### src/rtl/noc_lfsr_pkg.sv
// Shared types and helpers for the LFSR harness bit feeder.
// NOCDataH packs {data, length}, so the length sits in the low bits.
package noc_lfsr_pkg;

  localparam int NOC_DATA_WIDTH = 128;
  localparam int NOC_LEN_WIDTH  = 16;

  typedef struct packed {
    logic [NOC_DATA_WIDTH-1:0] data;
    logic [NOC_LEN_WIDTH-1:0]  length;
  } NOCDataH;

  // Oversized lengths saturate at the payload width rather than wrapping.
  function automatic logic [NOC_LEN_WIDTH-1:0] clamp_len(
    input logic [NOC_LEN_WIDTH-1:0] len
  );
    logic [NOC_LEN_WIDTH-1:0] max_len;
    max_len = NOC_LEN_WIDTH'(NOC_DATA_WIDTH);
    return (len > max_len) ? max_len : len;
  endfunction

endpackage

### src/rtl/noc_frame_slot.sv
// One frame slot: data register, remaining-bit counter and valid flag.
// Load wins over clear and shift; MSB mode left-aligns data at load.
module noc_frame_slot #(
  parameter int DW        = 128,
  parameter int LW        = 16,
  parameter bit MSB_FIRST = 1'b0
) (
  input  logic          clk,
  input  logic          rst,
  input  logic          i_load,
  input  logic          i_clear,
  input  logic          i_shift,
  input  logic [DW-1:0] i_data,
  input  logic [LW-1:0] i_len,
  output logic          o_valid,
  output logic          o_bit,
  output logic          o_last,
  output logic [DW-1:0] o_data,
  output logic [LW-1:0] o_len
);

  logic          r_valid;
  logic [DW-1:0] r_data;
  logic [LW-1:0] r_rem;
  logic [LW-1:0] w_sh;

  assign w_sh = LW'(DW) - i_len;

  always_ff @(posedge clk or posedge rst) begin
    if (rst) begin
      r_valid <= 1'b0;
      r_data  <= '0;
      r_rem   <= '0;
    end else if (i_load) begin
      r_valid <= 1'b1;
      r_data  <= MSB_FIRST ? (i_data << w_sh) : i_data;
      r_rem   <= i_len;
    end else if (i_clear) begin
      r_valid <= 1'b0;
      r_data  <= '0;
      r_rem   <= '0;
    end else if (i_shift) begin
      r_data  <= MSB_FIRST ? (r_data << 1) : (r_data >> 1);
      r_rem   <= r_rem - LW'(1);
      r_valid <= (r_rem != LW'(1));
    end
  end

  assign o_valid = r_valid;
  assign o_bit   = r_valid & (MSB_FIRST ? r_data[DW-1] : r_data[0]);
  assign o_last  = r_valid & (r_rem == LW'(1));
  assign o_data  = r_data;
  assign o_len   = r_rem;

endmodule

### src/rtl/noc_lfsr_bit_feeder.sv
// Serializes NOCDataH frames one bit per transfer into shiftBit.
// Active slot shifts; pending slot only holds the next frame.
module noc_lfsr_bit_feeder
  import noc_lfsr_pkg::*;
#(
  parameter int DATA_WIDTH = NOC_DATA_WIDTH,
  parameter int LEN_WIDTH  = NOC_LEN_WIDTH,
  parameter bit MSB_FIRST  = 1'b0
) (
  input  logic                          CLK,
  input  logic                          RST,
  input  logic                          enq__ENA,
  input  logic [LEN_WIDTH+DATA_WIDTH-1:0] enq_v,
  output logic                          enq__RDY,
  output logic                          shiftBit__ENA,
  output logic                          shiftBit_v,
  input  logic                          shiftBit__RDY,
  output logic                          frameDone,
  output logic [7:0]                    dropCount
);

  NOCDataH               w_in;
  logic [LEN_WIDTH-1:0]  w_len;
  logic                  w_acc, w_zero, w_good;
  logic                  w_xfer, w_done, w_free;
  logic                  w_a_valid, w_a_bit, w_a_last;
  logic                  w_a_load;
  logic [DATA_WIDTH-1:0] w_a_data;
  logic [LEN_WIDTH-1:0]  w_a_len;
  logic                  w_p_valid, w_p_load, w_p_clear;
  logic [DATA_WIDTH-1:0] w_p_data;
  logic [LEN_WIDTH-1:0]  w_p_len;
  logic [7:0]            r_drop;

  assign w_in   = enq_v;
  assign w_len  = clamp_len(w_in.length);

  assign enq__RDY = !RST && !w_p_valid;
  assign w_acc    = enq__ENA && enq__RDY;
  assign w_zero   = (w_len == '0);
  assign w_good   = w_acc && !w_zero;

  assign w_xfer = w_a_valid && shiftBit__RDY;
  assign w_done = w_xfer && w_a_last;
  assign w_free = !w_a_valid || w_done;

  // Pending always promotes before a fresh frame may take the active slot.
  assign w_a_load  = w_free && (w_p_valid || w_good);
  assign w_a_data  = w_p_valid ? w_p_data : w_in.data;
  assign w_a_len   = w_p_valid ? w_p_len  : w_len;
  assign w_p_load  = w_good && !w_free;
  assign w_p_clear = w_free && w_p_valid;

  noc_frame_slot #(
    .DW(DATA_WIDTH), .LW(LEN_WIDTH), .MSB_FIRST(MSB_FIRST)
  ) u_active (
    .clk(CLK), .rst(RST),
    .i_load(w_a_load), .i_clear(1'b0), .i_shift(w_xfer),
    .i_data(w_a_data), .i_len(w_a_len),
    .o_valid(w_a_valid), .o_bit(w_a_bit), .o_last(w_a_last),
    .o_data(), .o_len()
  );

  noc_frame_slot #(
    .DW(DATA_WIDTH), .LW(LEN_WIDTH), .MSB_FIRST(1'b0)
  ) u_pending (
    .clk(CLK), .rst(RST),
    .i_load(w_p_load), .i_clear(w_p_clear), .i_shift(1'b0),
    .i_data(w_in.data), .i_len(w_len),
    .o_valid(w_p_valid), .o_bit(), .o_last(),
    .o_data(w_p_data), .o_len(w_p_len)
  );

  always_ff @(posedge CLK or posedge RST) begin
    if (RST) begin
      r_drop <= '0;
    end else if (w_acc && w_zero && r_drop != 8'hFF) begin
      r_drop <= r_drop + 8'd1;
    end
  end

  assign shiftBit__ENA = w_xfer;
  assign shiftBit_v    = w_a_bit;
  assign frameDone     = w_done;
  assign dropCount     = r_drop;

  a_enq_proto: assert property (
    @(posedge CLK) disable iff (RST) !(enq__ENA && !enq__RDY)
  );

endmodule

### config.mk
export PLATFORM = asap7
export DESIGN_NAME = noc_lfsr_bit_feeder
export DESIGN_NICKNAME = d
export VERILOG_FILES = /design/src/rtl/noc_lfsr_pkg.sv /design/src/rtl/noc_frame_slot.sv /design/src/rtl/noc_lfsr_bit_feeder.sv
export SDC_FILE = /design/constraint.sdc
export NUM_CORES = 1
export LEC_CHECK = 0
export ABC_CLOCK_PERIOD_IN_PS = 1282
export BUFFER_PORTS_ARGS = -buffer_cell BUFx3_ASAP7_75t_R
export CAP_MARGIN = 20
export CORE_UTILIZATION = 45
export CORNER = BC
export CTS_CLUSTER_SIZE = 8
export DETAILED_ROUTE_END_ITERATION = 10
export GPL_ROUTABILITY_DRIVEN = 0
export PLACE_DENSITY = 0.68
export SKIP_CTS_REPAIR_TIMING = 1
export SYNTH_ARGS = -nofsm -noshare
export SYNTH_HDL_FRONTEND = slang
export SYNTH_SLANG_ARGS = --single-unit
export TNS_END_PERCENT = 100
### constraint.sdc
# times in ps, capacitances in fF
create_clock -name CLK -period 1282 [get_ports CLK]
set_input_delay 192.3 -clock CLK [delete_from_list [all_inputs] [get_ports CLK]]
set_output_delay 192.3 -clock CLK [all_outputs]
set_load 1 [all_outputs]
### asap7_excerpts/config.mk
# From asap7/config.mk (excerpt)
# The design's config.mk overrides what is set with ?=.
export DONT_USE_CELLS          = *x1p*_ASAP7* *xp*_ASAP7*
export DONT_USE_CELLS          += SDF* ICG*
export IO_PLACER_H             ?= M4
export IO_PLACER_V             ?= M5
export MIN_ROUTING_LAYER       ?= M2
export MIN_CLK_ROUTING_LAYER   ?= M4
export MAX_ROUTING_LAYER       ?= M7
### asap7_excerpts/tech.lef
# From asap7/lef/asap7_tech_1x_201209.lef (excerpt)
LAYER M2
  TYPE ROUTING ;
  DIRECTION HORIZONTAL ;
  WIDTH 0.018 ;
  PITCH 0.045 0.036 ;
END M2
LAYER M3
  TYPE ROUTING ;
  DIRECTION VERTICAL ;
  PITCH 0.036 ;
  WIDTH 0.018 ;
END M3
LAYER M4
  TYPE ROUTING ;
  DIRECTION HORIZONTAL ;
  PITCH 0.048 ;
  WIDTH 0.024 ;
END M4
LAYER M5
  TYPE ROUTING ;
  DIRECTION VERTICAL ;
  PITCH 0.048 ;
  WIDTH 0.024 ;
END M5
LAYER M6
  TYPE ROUTING ;
  DIRECTION HORIZONTAL ;
  PITCH 0.064 ;
  WIDTH 0.032 ;
END M6
LAYER M7
  TYPE ROUTING ;
  DIRECTION VERTICAL ;
  PITCH 0.064 ;
  WIDTH 0.032 ;
  TYPE ROUTING ;
  DIRECTION VERTICAL ;
END M7
# From asap7/lef/asap7sc7p5t_28_R_1x_220121a.lef (excerpt)
SITE asap7sc7p5t
  CLASS CORE ;
  SIZE 0.054 BY 0.270 ;
END asap7sc7p5t
### asap7_excerpts/setRC.tcl
# From asap7/setRC.tcl (excerpt)
# Resistance in kohm and capacitance in fF, per um of wire. Final timing uses extracted values instead.
set_layer_rc -layer M2 -resistance 4.62311E-02 -capacitance 1.84542E-01
set_layer_rc -layer M3 -resistance 3.63251E-02 -capacitance 1.53955E-01
set_layer_rc -layer M4 -resistance 2.03083E-02 -capacitance 1.89434E-01
set_layer_rc -layer M5 -resistance 1.93005E-02 -capacitance 1.71593E-01
set_layer_rc -layer M6 -resistance 1.18619E-02 -capacitance 1.76146E-01
set_layer_rc -layer M7 -resistance 1.25311E-02 -capacitance 1.47030E-01
set_wire_rc -signal -resistance 3.23151E-02 -capacitance 1.73323E-01
set_wire_rc -clock -resistance 5.13971E-02 -capacitance 1.44549E-01
### asap7_excerpts/cells.lib
/* An excerpt, not the whole library; the values are those that the flow read. It holds, for a
   selection of cell families, the type with the most total area after synthesis of run 1. It also
   covers part of the worst setup path after synthesis of run 1. Delay tables are given for some
   arcs of that path, cut to the rows and columns near its slews and loads. The other tables are
   samples, cut to their first index points. Units and nominal conditions, the same in each file,
   are given once. Other cells, attributes and tables are omitted. */
/* asap7/lib/NLDM/asap7sc7p5t_AO_RVT_FF_nldm_211120.lib.gz */
library (asap7sc7p5t_AO_RVT_FF_nldm_211120) {
  delay_model : table_lookup;
  capacitive_load_unit (1,ff);
  leakage_power_unit : "1pW";
  time_unit : "1ps";
  voltage_unit : "1V";
  nom_temperature : 0;
  nom_voltage : 0.77;
  operating_conditions (PVT_0P77V_0C) {
    process : 1;
    temperature : 0;
    voltage : 0.77;
  }
  power_lut_template (power_template_7x7_x1) {
    variable_1 : input_transition_time;
    variable_2 : total_output_net_capacitance;
  }
  cell (AO31x2_ASAP7_75t_R) {
    area : 0.23328;
    leakage_power () {
      value : 141.733;
    }
    pin (Y) {
      direction : output;
      function : "(A1 * A2 * A3) + (B)";
      internal_power () {
        related_pin : "B";
        when : "(!A1 * !A2 * !A3)";
        rise_power (power_template_7x7_x1) {
          index_1 ("5, 10");
          index_2 ("1.44, 2.88");
          values ( \
            "0.177666, 0.188503", \
            "0.165743, 0.174831" \
          );
        }
      }
    }
    pin (A1) {
      direction : input;
      capacitance : 1.23661;
    }
    pin (A2) {
      direction : input;
      capacitance : 1.15767;
    }
    pin (A3) {
      direction : input;
      capacitance : 1.1476;
    }
    pin (B) {
      direction : input;
      capacitance : 0.995971;
    }
  }
}
/* asap7/lib/NLDM/asap7sc7p5t_INVBUF_RVT_FF_nldm_220122.lib.gz */
library (asap7sc7p5t_INVBUF_RVT_FF_nldm_211120) {
  lu_table_template (delay_template_7x7_x1) {
    variable_1 : input_net_transition;
    variable_2 : total_output_net_capacitance;
  }
  cell (INVx1_ASAP7_75t_R) {
    area : 0.04374;
    pin (Y) {
      direction : output;
      function : "!A";
      timing () {
        related_pin : "A";
        timing_sense : negative_unate;
        timing_type : combinational;
        cell_rise (delay_template_7x7_x1) {
          index_1 ("5, 10, 20");
          index_2 ("23.04, 46.08");
          values ( \
            "63.8098, 124.057", \
            "65.3812, 125.717", \
            "68.7532, 129.057" \
          );
        }
      }
    }
    pin (A) {
      direction : input;
      capacitance : 0.683716;
    }
  }
}
/* asap7/lib/NLDM/asap7sc7p5t_SIMPLE_RVT_FF_nldm_211120.lib.gz */
library (asap7sc7p5t_SIMPLE_RVT_FF_nldm_250407) {
  lu_table_template (delay_template_7x7) {
    variable_1 : input_net_transition;
    variable_2 : total_output_net_capacitance;
  }
  cell (AND2x2_ASAP7_75t_R) {
    area : 0.08748;
    pin (Y) {
      direction : output;
      function : "(A * B)";
      timing () {
        related_pin : "B";
        timing_sense : positive_unate;
        timing_type : combinational;
        cell_rise (delay_template_7x7) {
          index_1 ("160, 320");
          index_2 ("1.44, 2.88, 5.76");
          values ( \
            "32.2677, 35.0826, 39.6322", \
            "38.3376, 41.5458, 46.4652" \
          );
        }
      }
    }
    pin (A) {
      direction : input;
      capacitance : 0.565527;
    }
    pin (B) {
      direction : input;
      capacitance : 0.577011;
    }
  }
  cell (AND3x1_ASAP7_75t_R) {
    area : 0.08748;
    cell_leakage_power : 64.4823;
    leakage_power () {
      value : 64.4823;
    }
    pin (Y) {
      direction : output;
      function : "(A * B * C)";
    }
    pin (A) {
      direction : input;
      capacitance : 0.653322;
    }
    pin (B) {
      direction : input;
      capacitance : 0.612447;
    }
    pin (C) {
      direction : input;
      capacitance : 0.645417;
    }
  }
}
/* asap7/lib/NLDM/asap7sc7p5t_SEQ_RVT_FF_nldm_220123.lib */
library (asap7sc7p5t_SEQ_RVT_FF_nldm_220123) {
  power_lut_template (passive_power_template_7x1) {
    variable_1 : input_transition_time;
  }
  cell (DFFASRHQNx1_ASAP7_75t_R) {
    area : 0.37908;
    leakage_power () {
      value : 190.671;
    }
    pin (QN) {
      direction : output;
      function : "IQN";
    }
    pin (CLK) {
      direction : input;
      capacitance : 0.503152;
      internal_power () {
        when : "(!D * !RESETN * !SETN * !QN)";
        rise_power (passive_power_template_7x1) {
          index_1 ("5, 10");
          values ( \
            "0.3345, 0.32966" \
          );
        }
      }
    }
    pin (D) {
      direction : input;
      capacitance : 0.623429;
    }
    pin (RESETN) {
      direction : input;
      capacitance : 0.802909;
    }
    pin (SETN) {
      direction : input;
      capacitance : 1.16446;
    }
    ff (IQN,IQNN) {
      clear : "!SETN";
      clocked_on : "CLK";
      next_state : "!D";
      preset : "!RESETN";
    }
  }
}
* The excerpt's cells in the synthesized netlist of run 1 *
instances and area
  cell type         count  area of all instances (µm²)
  DFFASRHQNx1       290    109.933
  AO31x2            129    30.093
  AND3x1            267    23.357
  AND2x2            137    11.985
  INVx1             152    6.648
  other types (26)  814    79.344
  total             1789   261.361

* Cell delays on the worst setup path before layout of run 1 *
Ideal clock, no wire load.

start of the path
  kind = input port to output port
  input arrival = 192.3 ps

arcs
  cell type  arc     edges         input transition (ps)  load capacitance (fF)  arc delay (ps)
  INVx1      A to Y  fall to rise  0.0                    234.03                 613.1
  AND2x2     B to Y  rise to rise  1383.4                 1.00                   76.9

end of the path
  data arrival time = 882.4 ps
  data required time = 1089.7 ps
  setup slack = 207.3 ps

==> run_results.csv, run 1 <==
group,metric,value,unit
critical_path,slowest_stage,"NAND2x2",
synth,avgSynthCellArea,0.146,µm²
floorplanning,io_pins,160,
critical_path,start_kind,"flip-flop",
power_and_ir_drop,power_frac_comb,25.3,%
grt,grt_pass1_wl,9090,µm
detailed_routing,num_vias,18583,
synth,synth_seq_area_share,42.1,%
power_and_ir_drop,p_switching,0.000320,W
clocking,htree_levels,2,
sta,fin_worst_skew,6.56,ps
synth,synth_cells,1789,
cells_and_area,post-route-util,51.7,%
power_and_ir_drop,powerDensity,3830,nW/µm²
grt,grt-ovfl-total,0,
floorplanning,dieWidth,26.1,µm
sta,relSlewSlack,-39.7,%
cells_and_area,final_layout_size_suffix_gt1_share,31.3,%
clocking,clkTransAtPathRegs,8,ps
grt,grt.total_usage,10.2,%
sta,setup-violations-final,0,
floorplanning,die_area,681,µm²
detailed_routing,drcViolationCount,0,
clocking,cts_inserted_buffers,42,
synth,synth.most_common_cell,"DFFASRHQNx1",
synth,async_reset_ff_share,100,%
synth,synth_area_leaders,"DFFASRHQNx1, AO31x2, AND3x1, AO21x1, AOI21x1",
critical_path,crit_arrival,483,ps
cells_and_area,fillers,2825,
clocking,cts-root-buf,"BUFx8",
grt,grt_max_degree,133,
cells_and_area,multi_input_area,130,µm²
synth,synth_area,261,µm²
power_and_ir_drop,seqPwrFrac,34.6,%
cells_and_area,n_antenna_cell,0,
critical_path,required,1090,ps
detailed_routing,antenna_left,0,
status,outcome,"finished with violations",
detailed_routing,drtIter0Drc,460,
sta,hold_viol_final,0,
synth,synthTopCellsByCount,"DFFASRHQNx1, AND3x1, AO21x1",
power_and_ir_drop,vdd_drop_max,0.00117,V
hold_path,hp-class,"flip-flop to flip-flop",
detailed_routing,wl_m3,2880,µm
critical_path,critPathTopFamily,"buffers and inverters",
detailed_routing,routed-wl-m4,535,µm
clocking,tritoncts,"built",
synth,yosys_warnings,1,
power_and_ir_drop,p_leak,167,nW
synth,ys_ff_latch,290,
critical_path,criticalPathCategory,"flip-flop to primary output",
status,violations,"slew limit",
power_and_ir_drop,p_int,0.000812,W
sta,tns,0,ps
cells_and_area,final_nets,2261,
power_and_ir_drop,swShare,28.3,%
floorplanning,num_rows,88,
sta,tightest_slew,447,ps
detailed_routing,drt-total-wl,5780,µm
floorplanning,start_util,45.8,%
sta,clock.fmax,1.48,GHz
cells_and_area,final-seq-area,110,µm²
detailed_routing,dr.pass1.iters,4,
sta,period_share,52.7,%
detailed_routing,wirelength_m2,2190,µm
synth,yosys.area.top_type,"DFFASRHQNx1",
cells_and_area,syn_to_final_growth,13.0,%
floorplanning,core-area,571,µm²
synth,yosysUniqueCellTypes,31,
clocking,clock_path_buffers,3,
placed_design,hpwl,3350,µm
grt,grt_pass1_vias,17306,
floorplanning,die_h,26.1,µm
sta,drv_slew,97,
sta,min_period,675,ps
critical_path,crit_path_cell_trace,"INVx2 -> NAND2x2 -> INVx1 -> BUFx3",
detailed_routing,viasPerCell,8.11,
critical_path,cpPeakStageDelay,138,ps
sta,rsz0062_at_grt,"no",
placed_design,io_buffers,159,
critical_path,worst-path-buf-inv,3,
job,drv_cap,0,
clocking,clk_latency,71,ps
clocking,cts.sinks,290,
detailed_routing,wl_per_cell,2.52,µm
synth,ys.flop_type,"DFFASRHQNx1",
critical_path,crit_path_end_kind,"primary output",
power_and_ir_drop,power_frac_clock,40.1,%
critical_path,crit_path_max_fanout,75,
synth,yosysTopAreaCellShare,42.1,%
## cell type report
| class | instances | share of cell area, % |
|---|---|---|
| multi-input combinational | 1155 | 44.2 |
| clock inverter | 1 | 0.0346 |
| tap | 176 | 1.74 |
| tie | 290 | 4.30 |
| inverter | 152 | 2.28 |
| sequential | 290 | 37.2 |
| clock buffer | 45 | 4.64 |
| timing repair buffer | 182 | 5.59 |
## final timing paths
path	start	to	slack, ps	cells past startpoint
min in group asynchronous	RST	u_pending.o_data[44]	147	2
max reg2reg	u_active.o_valid	u_pending.o_data[107]	759	6
max	u_active.o_valid	shiftBit__ENA	607	4
max in group asynchronous	RST	u_pending.o_data[84]	935	3
min	dropCount[7]	dropCount[6]	39	1
min reg2reg	dropCount[7]	dropCount[6]	39	1
## per-layer routing
metal / track usage [%] / share of wire (%) / up-vias
M3: 20.8 / 50 / 1124
M2: 24.3 / 38 / 10615
M1: - / - / 6682
M5: 2.33 / 2.9 / 0
M4: 2.26 / 9.3 / 162
M7: 0 / 0 / -
M6: 0 / 0 / 0
## placed cells by master (no fill, tap or decap), drive strengths merged, types with 11 or more instances in the layout
| cell type | instances |
|---|---|
| DFFASRHQN | 290 |
| TIEHI | 290 |
| AND3 | 267 |
| AO21 | 264 |
| BUF | 227 |
| INV | 153 |
| AND2 | 137 |
| AOI21 | 135 |
| OA211 | 133 |
| AO31 | 129 |
| NOR2 | 14 |
| XNOR2 | 14 |
| AO32 | 11 |
## cells by family (layout without fill, tap and decap cells)
family          after synthesis  in the layout  synth area share (%)
compound gates              688            688                  33.6
simple gates                453            453                  15.4
buf+inv                     343            380                  8.06
flops                       290            290                  42.1
xor+xnor                     14             14                 0.859
other cells                   1            290                0.0167
## flip-flops by register name, summed over array words and instances, names as in the netlist
signal / cells
dropCount: 8
u_active.o_data: 128
u_active.o_len: 16
u_active.o_valid: 1
u_pending.o_data: 128
u_pending.o_len: 8
u_pending.o_valid: 1
## power groups by stage
| stage | clock [W] | combinational, W | sequential (W) |
|---|---|---|---|
| 6_report | 0.000454 | 0.000286 | 0.000392 |
| 5_1_grt | 0.000471 | 0.000298 | 0.000394 |
| 4_1_cts | 0.000458 | 0.000285 | 0.000391 |
| 3_5_place_dp | 0 | 0.000284 | 0.000396 |
| 3_3_place_gp | 0 | 0.000281 | 0.000395 |
| 2_1_floorplan | 0 | 0.000250 | 0.000401 |
## through the flow
stage	cell area [µm²]	std cells	hold WS (ps)	setup slack, ps	power [W]
final	295	2291	38.6	607	0.00113
after global routing	295	2291	41.4	588	0.00116
after CTS	295	2291	39.9	621	0.00113
after detailed placement	281	2245	41.3	638	0.000680
after global placement	281	2244	40.3	641	0.000676
after floorplan	274	2078	39.7	207	0.000651
Power figures use the tool's default switching activity.
==> run 2: changes to the inputs <==
--- a/config.mk
+++ b/config.mk
@@ -5,7 +5,8 @@
 export SDC_FILE = /design/constraint.sdc
 export NUM_CORES = 1
 export LEC_CHECK = 0
-export ABC_CLOCK_PERIOD_IN_PS = 1282
+export ABC_AREA = 1
+export ABC_CLOCK_PERIOD_IN_PS = 683
 export BUFFER_PORTS_ARGS = -buffer_cell BUFx3_ASAP7_75t_R
 export CAP_MARGIN = 20
 export CORE_UTILIZATION = 45
==> constraint.sdc (replaced) <==
# times in ps, capacitances in fF
create_clock -name CLK -period 683 [get_ports CLK]
set_input_delay 102.45 -clock CLK [delete_from_list [all_inputs] [get_ports CLK]]
set_output_delay 102.45 -clock CLK [all_outputs]
set_load 1 [all_outputs]
==> run 2 against run 1 <==
Compared with the run above: the flow still finishes with violations (slew limit); first-iteration DRC count fell by 1.3%; sequential cell count stayed put; hold slack got worse by 2.0 ps; register-to-register slack got worse by 510 ps; final cell count is 8.1% higher; critical path depth up 4; routed wire length down 16%; global-route usage is 1.1 points lower; synthesized cell count increased by 6.8%; power increased to 2.5 times the previous value; clock-buffer cell count decreased by 2.
==> run_results.csv, run 2 <==
group,metric,value,unit
status,outcome,"finished with violations",
status,violations,"slew limit",
grt,grt_pass1_vias,16157,
critical_path,crit_path_end_kind,"flip-flop",
grt,grt_max_degree,135,
critical_path,crit_path_cell_trace,"INVx2 -> AND2x2 -> NAND2x2 -> OAI21x1 -> INVx2 -> NAND2x2 -> BUFx3 -> OAI22x1",
synth,yosys_warnings,1,
power_and_ir_drop,p_leak,139,nW
grt,grt-ovfl-total,0,
sta,timing.hold.ws,36.7,ps
synth,yosysTopAreaCellShare,43.7,%
cells_and_area,syn_to_final_growth,15.4,%
synth,synth_seq_area_share,43.7,%
synth,synth.most_common_cell,"INVx1",
detailed_routing,viasPerCell,6.88,
synth,synth_comb_area_leader,"simple AND/OR/NAND/NOR gates",
critical_path,slowest_stage,"AND2x2",
grt,busiest_layer,"M2",
synth,synth_xor_area_share,0.702,%
job,drv_cap,0,
clocking,clock_path_buffers,3,
floorplanning,io_pins,160,
detailed_routing,antenna_left,0,
detailed_routing,dr.pass1.iters,4,
sta,tightest_slew,338,ps
cells_and_area,final_layout_size_suffix_gt1_share,12.1,%
power_and_ir_drop,vdd_drop_max,0.00283,V
synth,yosys.area.top_type,"DFFASRHQNx1",
sta,setup-violations-final,0,
sta,hold_viol_final,0,
cells_and_area,post-route-util,52.3,%
hold_path,hp-class,"flip-flop to flip-flop",
placed_design,hpwl,3130,µm
sta,tns,0,ps
synth,ys.flop_type,"DFFASRHQNx1",
synth,async_reset_ff_share,100,%
cells_and_area,fin_area,290,µm²
power_and_ir_drop,powerDensity,9780,nW/µm²
critical_path,cpPeakStageDelay,55,ps
synth,synthAdderAreaFrac,0,%
grt,grt.total_usage,9.08,%
cells_and_area,layout_common_cells,"INVx1, NOR2x1, DFFASRHQNx1, TIEHIx1, NAND2x1",
critical_path,criticalPathCategory,"flip-flop to flip-flop",
detailed_routing,wl_per_cell,1.95,µm
synth,ys_ff_latch,290,
grt,grt_use_m4,2.22,%
clocking,htree_levels,2,
detailed_routing,routed-wl-m4,392,µm
floorplanning,start_util,45.3,%
sta,period_share,63.6,%
clocking,cts-root-buf,"BUFx8",
synth,synth_area_leaders,"DFFASRHQNx1, NOR2x1, NAND2x1, OAI22x1, AOI21x1",
synth,synthTopCellsByCount,"INVx1, NOR2x1, DFFASRHQNx1",
critical_path,start_kind,"flip-flop",
synth,synth_area,251,µm²
detailed_routing,drcViolationCount,0,
sta,drv_slew,41,
synth,synth-compound-area-share,20.1,%
cells_and_area,n_antenna_cell,0,
grt,m3_usage,18.3,%
floorplanning,core-area,554,µm²
clocking,cts_inserted_buffers,42,
placed_design,io_buffers,159,
floorplanning,dieWidth,25.6,µm
critical_path,crit_path_max_fanout,55,
grt,m2_usage,21.8,%
detailed_routing,drt-total-wl,4840,µm
detailed_routing,wl_m3,2400,µm
sta,rsz0062_at_grt,"no",
cells_and_area,final_nets,2450,
detailed_routing,drtIter0Drc,454,
synth,yosysUniqueCellTypes,25,
floorplanning,num_rows,87,
sta,fin_worst_skew,7.52,ps
floorplanning,die_h,25.6,µm
synth,avgSynthCellArea,0.131,µm²
floorplanning,die_area,657,µm²
sta,relSlewSlack,-5.65,%
detailed_routing,num_vias,17045,
synth,synth_cells,1911,
critical_path,required,735,ps
clocking,tritoncts,"built",
critical_path,crit_arrival,487,ps
grt,grt_pass1_wl,7910,µm
sta,clock.fmax,2.30,GHz
sta,min_period,435,ps
clocking,cts.sinks,290,
clocking,clk_latency,72,ps
clocking,clkTransAtPathRegs,8,ps
detailed_routing,wirelength_m2,1900,µm
placed_design,placed_area,276,µm²
cells_and_area,layout_commonest_cell,"INVx1",
synth,synth-simple-area-share,26.0,%
## run 2: cell types whose count changed in the layout (fill, tap and decap cells not counted), sizes merged, moves of 11 or more
cell and delta:
AO32 -11, OA211 -133, AND3 -135, NOR2 +287, XNOR2 -14, XOR2 +11, AO21 -119, AND2 -125
INV +152, AO31 -129, NAND2 +271, OAI22 +136
## run 2: critical path, delay by kind of cell, from the launching register on
family / cells / cell delay [ps]
buffers and inverters: 3 / 123
and+or+nand+nor: 3 / 114
AOI/OAI and AO/OA: 2 / 55
DFF: 1 / 46
## run 2: cell families after synthesis
family / Yosys count
AO/OA/AOI/OAI: 436
XOR/XNOR: 11
buffers and inverters: 436
flip-flops: 290
other: 1
AND/OR/NAND/NOR: 737
## run 2: worst paths after layout
check                                        end                  from  cells past startpoint  slack, ps
min in group asynchronous    u_pending.o_data[7]                   RST                      2         47
max                        u_pending.o_data[101]      u_active.o_valid                      8        248
min                         u_pending.o_data[16]  u_pending.o_data[16]                      1         37
min reg2reg                 u_pending.o_data[16]  u_pending.o_data[16]                      1         37
max reg2reg                u_pending.o_data[101]      u_active.o_valid                      8        248
max in group asynchronous    u_active.o_data[63]                   RST                      3        471
## run 2: through the flow
| step | instances | total power [W] | worst slack, ps |
|---|---|---|---|
| 3_5_place_dp | 2431 | 0.00201 | 213 |
| 6_report | 2477 | 0.00283 | 248 |
| 2_1_floorplan | 2200 | 0.00189 | 49.8 |
| 3_3_place_gp | 2429 | 0.00199 | 210 |
| 4_1_cts | 2476 | 0.00284 | 245 |
| 5_1_grt | 2477 | 0.00292 | 231 |
## run 2: routing by layer
metal  up-vias  share of wire (%)
M7           -                  0
M6           0                  0
M5           0                3.2
M4         155                8.1
M3         789                 49
M2        9587                 39
M1        6514                  -
## run 2: power breakdown
group	internal, W	switching [W]	total, W
combinational	0.000427	0.000496	0.000923
clock	0.000540	0.000285	0.000825
sequential	0.000916	0.000170	0.00109
## run 2: cell type report
type / instances / area, µm²
clock buffers: 43 / 13.1
clock inverters: 2 / 0.248
fillers: 2873 / 264
inverters: 303 / 13.4
multi-input cells: 1184 / 118
flip-flops and latches: 290 / 110
well taps: 174 / 5.07
tie cells: 290 / 12.7
repair buffers: 191 / 17.9
==> run 3: changes to the inputs <==
--- a/config.mk
+++ b/config.mk
@@ -6,7 +6,7 @@
 export NUM_CORES = 1
 export LEC_CHECK = 0
 export ABC_AREA = 1
-export ABC_CLOCK_PERIOD_IN_PS = 683
+export ABC_CLOCK_PERIOD_IN_PS = 390
 export BUFFER_PORTS_ARGS = -buffer_cell BUFx3_ASAP7_75t_R
 export CAP_MARGIN = 20
 export CORE_UTILIZATION = 45
@@ -14,7 +14,7 @@
 export CTS_CLUSTER_SIZE = 8
 export DETAILED_ROUTE_END_ITERATION = 10
 export GPL_ROUTABILITY_DRIVEN = 0
-export PLACE_DENSITY = 0.68
+export PLACE_DENSITY = 0.7
 export SKIP_CTS_REPAIR_TIMING = 1
 export SYNTH_ARGS = -nofsm -noshare
 export SYNTH_HDL_FRONTEND = slang
==> constraint.sdc (replaced) <==
# times in ps, capacitances in fF
create_clock -name CLK -period 390 [get_ports CLK]
set_input_delay 58.5 -clock CLK [delete_from_list [all_inputs] [get_ports CLK]]
set_output_delay 58.5 -clock CLK [all_outputs]
set_load 1 [all_outputs]
==> run 3 against run 2 <==
Compared with the run above: the run now ends clean; fmax up 38%; cell area up 3.9%; final cell count up 5.8%; first-iteration DRC count down 2.9%; die area unchanged; via count up 2.0%; routed wire length up 1.0%; sequential share of layout area down 1.4 points; largest cell class unchanged; utilization up 2.1 points; hold slack worse by 33 ps; worst setup slack worse by 170 ps.
==> run_results.csv, run 3 (same netlist as run 2, synthesis figures left out) <==
group,metric,value,unit
sta,min_period,314,ps
clocking,tritoncts,"built",
sta,setup-violations-final,0,
floorplanning,die_area,657,µm²
detailed_routing,drt-total-wl,4890,µm
detailed_routing,drtIter0Drc,441,
clocking,clkTransAtPathRegs,8,ps
grt,grt_max_degree,133,
cells_and_area,final_layout_size_suffix_gt1_share,17.3,%
critical_path,start_kind,"flip-flop",
cells_and_area,layout_commonest_cell,"INVx1",
sta,drv_slew,0,
grt,grt_pass1_vias,16240,
power_and_ir_drop,p_leak,147,nW
detailed_routing,drcViolationCount,0,
sta,rsz0062_at_grt,"no",
floorplanning,num_rows,87,
power_and_ir_drop,vdd_drop_max,0.00425,V
critical_path,slowest_stage,"BUFx3",
clocking,cts-root-buf,"BUFx8",
hold_path,hp-class,"primary input to flip-flop",
clocking,cts_inserted_buffers,42,
clocking,cts.sinks,290,
floorplanning,start_util,45.3,%
sta,relSlewSlack,15.3,%
cells_and_area,n_antenna_cell,0,
placed_design,io_buffers,159,
cells_and_area,layout_common_cells,"INVx1, NOR2x1, DFFASRHQNx1, TIEHIx1, NAND2x1",
power_and_ir_drop,seqPwrFrac,37.7,%
sta,period_share,80.5,%
detailed_routing,dr.pass1.iters,4,
critical_path,crit_path_max_fanout,48,
cells_and_area,syn_to_final_growth,19.9,%
placed_design,hpwl,3170,µm
critical_path,crit_path_end_kind,"flip-flop",
critical_path,critPathTopFamily,"buffers and inverters",
clocking,clk_latency,70,ps
critical_path,crit_path_cell_trace,"INVx2 -> AND2x2 -> NAND2x2 -> OAI21x1 -> INVx2 -> NAND2x2 -> BUFx6f -> BUFx3 -> OAI22x1",
critical_path,worst-path-buf-inv,4,
floorplanning,io_pins,160,
job,drv_cap,0,
sta,fin_worst_skew,6.98,ps
sta,timing.hold.ws,4.08,ps
sta,clock.fmax,3.19,GHz
power_and_ir_drop,p_int,0.00334,W
cells_and_area,fillers,2860,
power_and_ir_drop,power_frac_clock,29.6,%
floorplanning,core-area,554,µm²
cells_and_area,final_nets,2592,
power_and_ir_drop,p_switching,0.00169,W
power_and_ir_drop,powerDensity,16700,nW/µm²
detailed_routing,antenna_left,0,
floorplanning,dieWidth,25.6,µm
grt,grt-ovfl-total,0,
status,outcome,"finished clean",
critical_path,required,440,ps
detailed_routing,num_vias,17382,
critical_path,cpPeakStageDelay,53,ps
critical_path,crit_arrival,364,ps
grt,grt_pass1_wl,7890,µm
sta,tns,0,ps
clocking,clock_path_buffers,3,
detailed_routing,wl_per_cell,1.87,µm
clocking,htree_levels,2,
grt,grt.total_usage,9.03,%
floorplanning,die_h,25.6,µm
power_and_ir_drop,power_frac_comb,32.7,%
detailed_routing,viasPerCell,6.63,
sta,hold_viol_final,0,
power_and_ir_drop,swShare,33.6,%
critical_path,criticalPathCategory,"flip-flop to flip-flop",
sta,tightest_slew,271,ps
-- run 3: cell count changes in the layout (fill, tap and decap cells not counted), sizes merged --
cell,change
INV,-1
BUF,+144
-- run 3: stage by stage --
| step | std cells | cell area (µm²) | power [W] | utilization (%) | setup WS (ps) |
|---|---|---|---|---|---|
| floorplan | 2200 | 264 | 0.00330 | - | 9.09 |
| global placement | 2445 | 278 | 0.00349 | 50.1 | 72.7 |
| detailed placement | 2445 | 278 | 0.00352 | 50.1 | 72.9 |
| CTS | 2491 | 292 | 0.00502 | 52.6 | 76.3 |
| global route | 2620 | 301 | 0.00519 | 54.4 | 63.9 |
| finish | 2620 | 301 | 0.00503 | 54.4 | 76.1 |
-- run 3: power by group through the flow --
stage          logic, W  registers [W]  clock network, W
4_1_cts         0.00162        0.00189           0.00151
6_report        0.00165        0.00189           0.00149
3_3_place_gp    0.00159        0.00190                 0
5_1_grt         0.00173        0.00192           0.00155
3_5_place_dp    0.00161        0.00191                 0
2_1_floorplan   0.00142        0.00188                 0
-- run 3: cell type report --
cell class / count / area, µm² / share of cell area [%]
multi-input combinational: 1184 / 118 / 39.0
tie: 290 / 12.7 / 4.21
sequential: 290 / 110 / 36.5
clock inverter: 1 / 0.102 / 0.0339
tap: 174 / 5.07 / 1.68
inverter: 303 / 13.4 / 4.44
clock buffer: 45 / 13.7 / 4.55
timing repair buffer: 333 / 28.8 / 9.55
-- run 3: routing by layer --
metal / up-vias / track usage [%] / routed length, µm
M5: 0 / 2.31 / 168
M2: 9639 / 21.6 / 1870
M7: - / 0 / 0
M1: 6799 / - / -
M3: 787 / 18.2 / 2450
M6: 0 / 0 / 0
M4: 157 / 2.06 / 401
-- run 3: final timing paths --
| path | cells after the start | start | slack (ps) | end |
|---|---|---|---|---|
| worst max-delay path | 9 | u_active.o_valid | 76 | u_pending.o_data[98] |
| worst min-delay path | 3 | enq_v[97] | 4 | u_pending.o_data[81] |
| worst max register to register | 9 | u_active.o_valid | 76 | u_pending.o_data[98] |
| worst min register to register | 1 | u_pending.o_data[20] | 37 | u_pending.o_data[20] |
| max in group asynchronous | 5 | RST | 221 | u_pending.o_data[46] |
| min in group asynchronous | 3 | RST | 14 | u_pending.o_data[6] |
-- run 3: worst reg2reg max path, delay by kind of cell, from the launching register on --
family	cells	stage delay [ps]
buffers and inverters	4	144
and+or+nand+nor	3	62
DFF	1	47
AOI/OAI and AO/OA	2	41
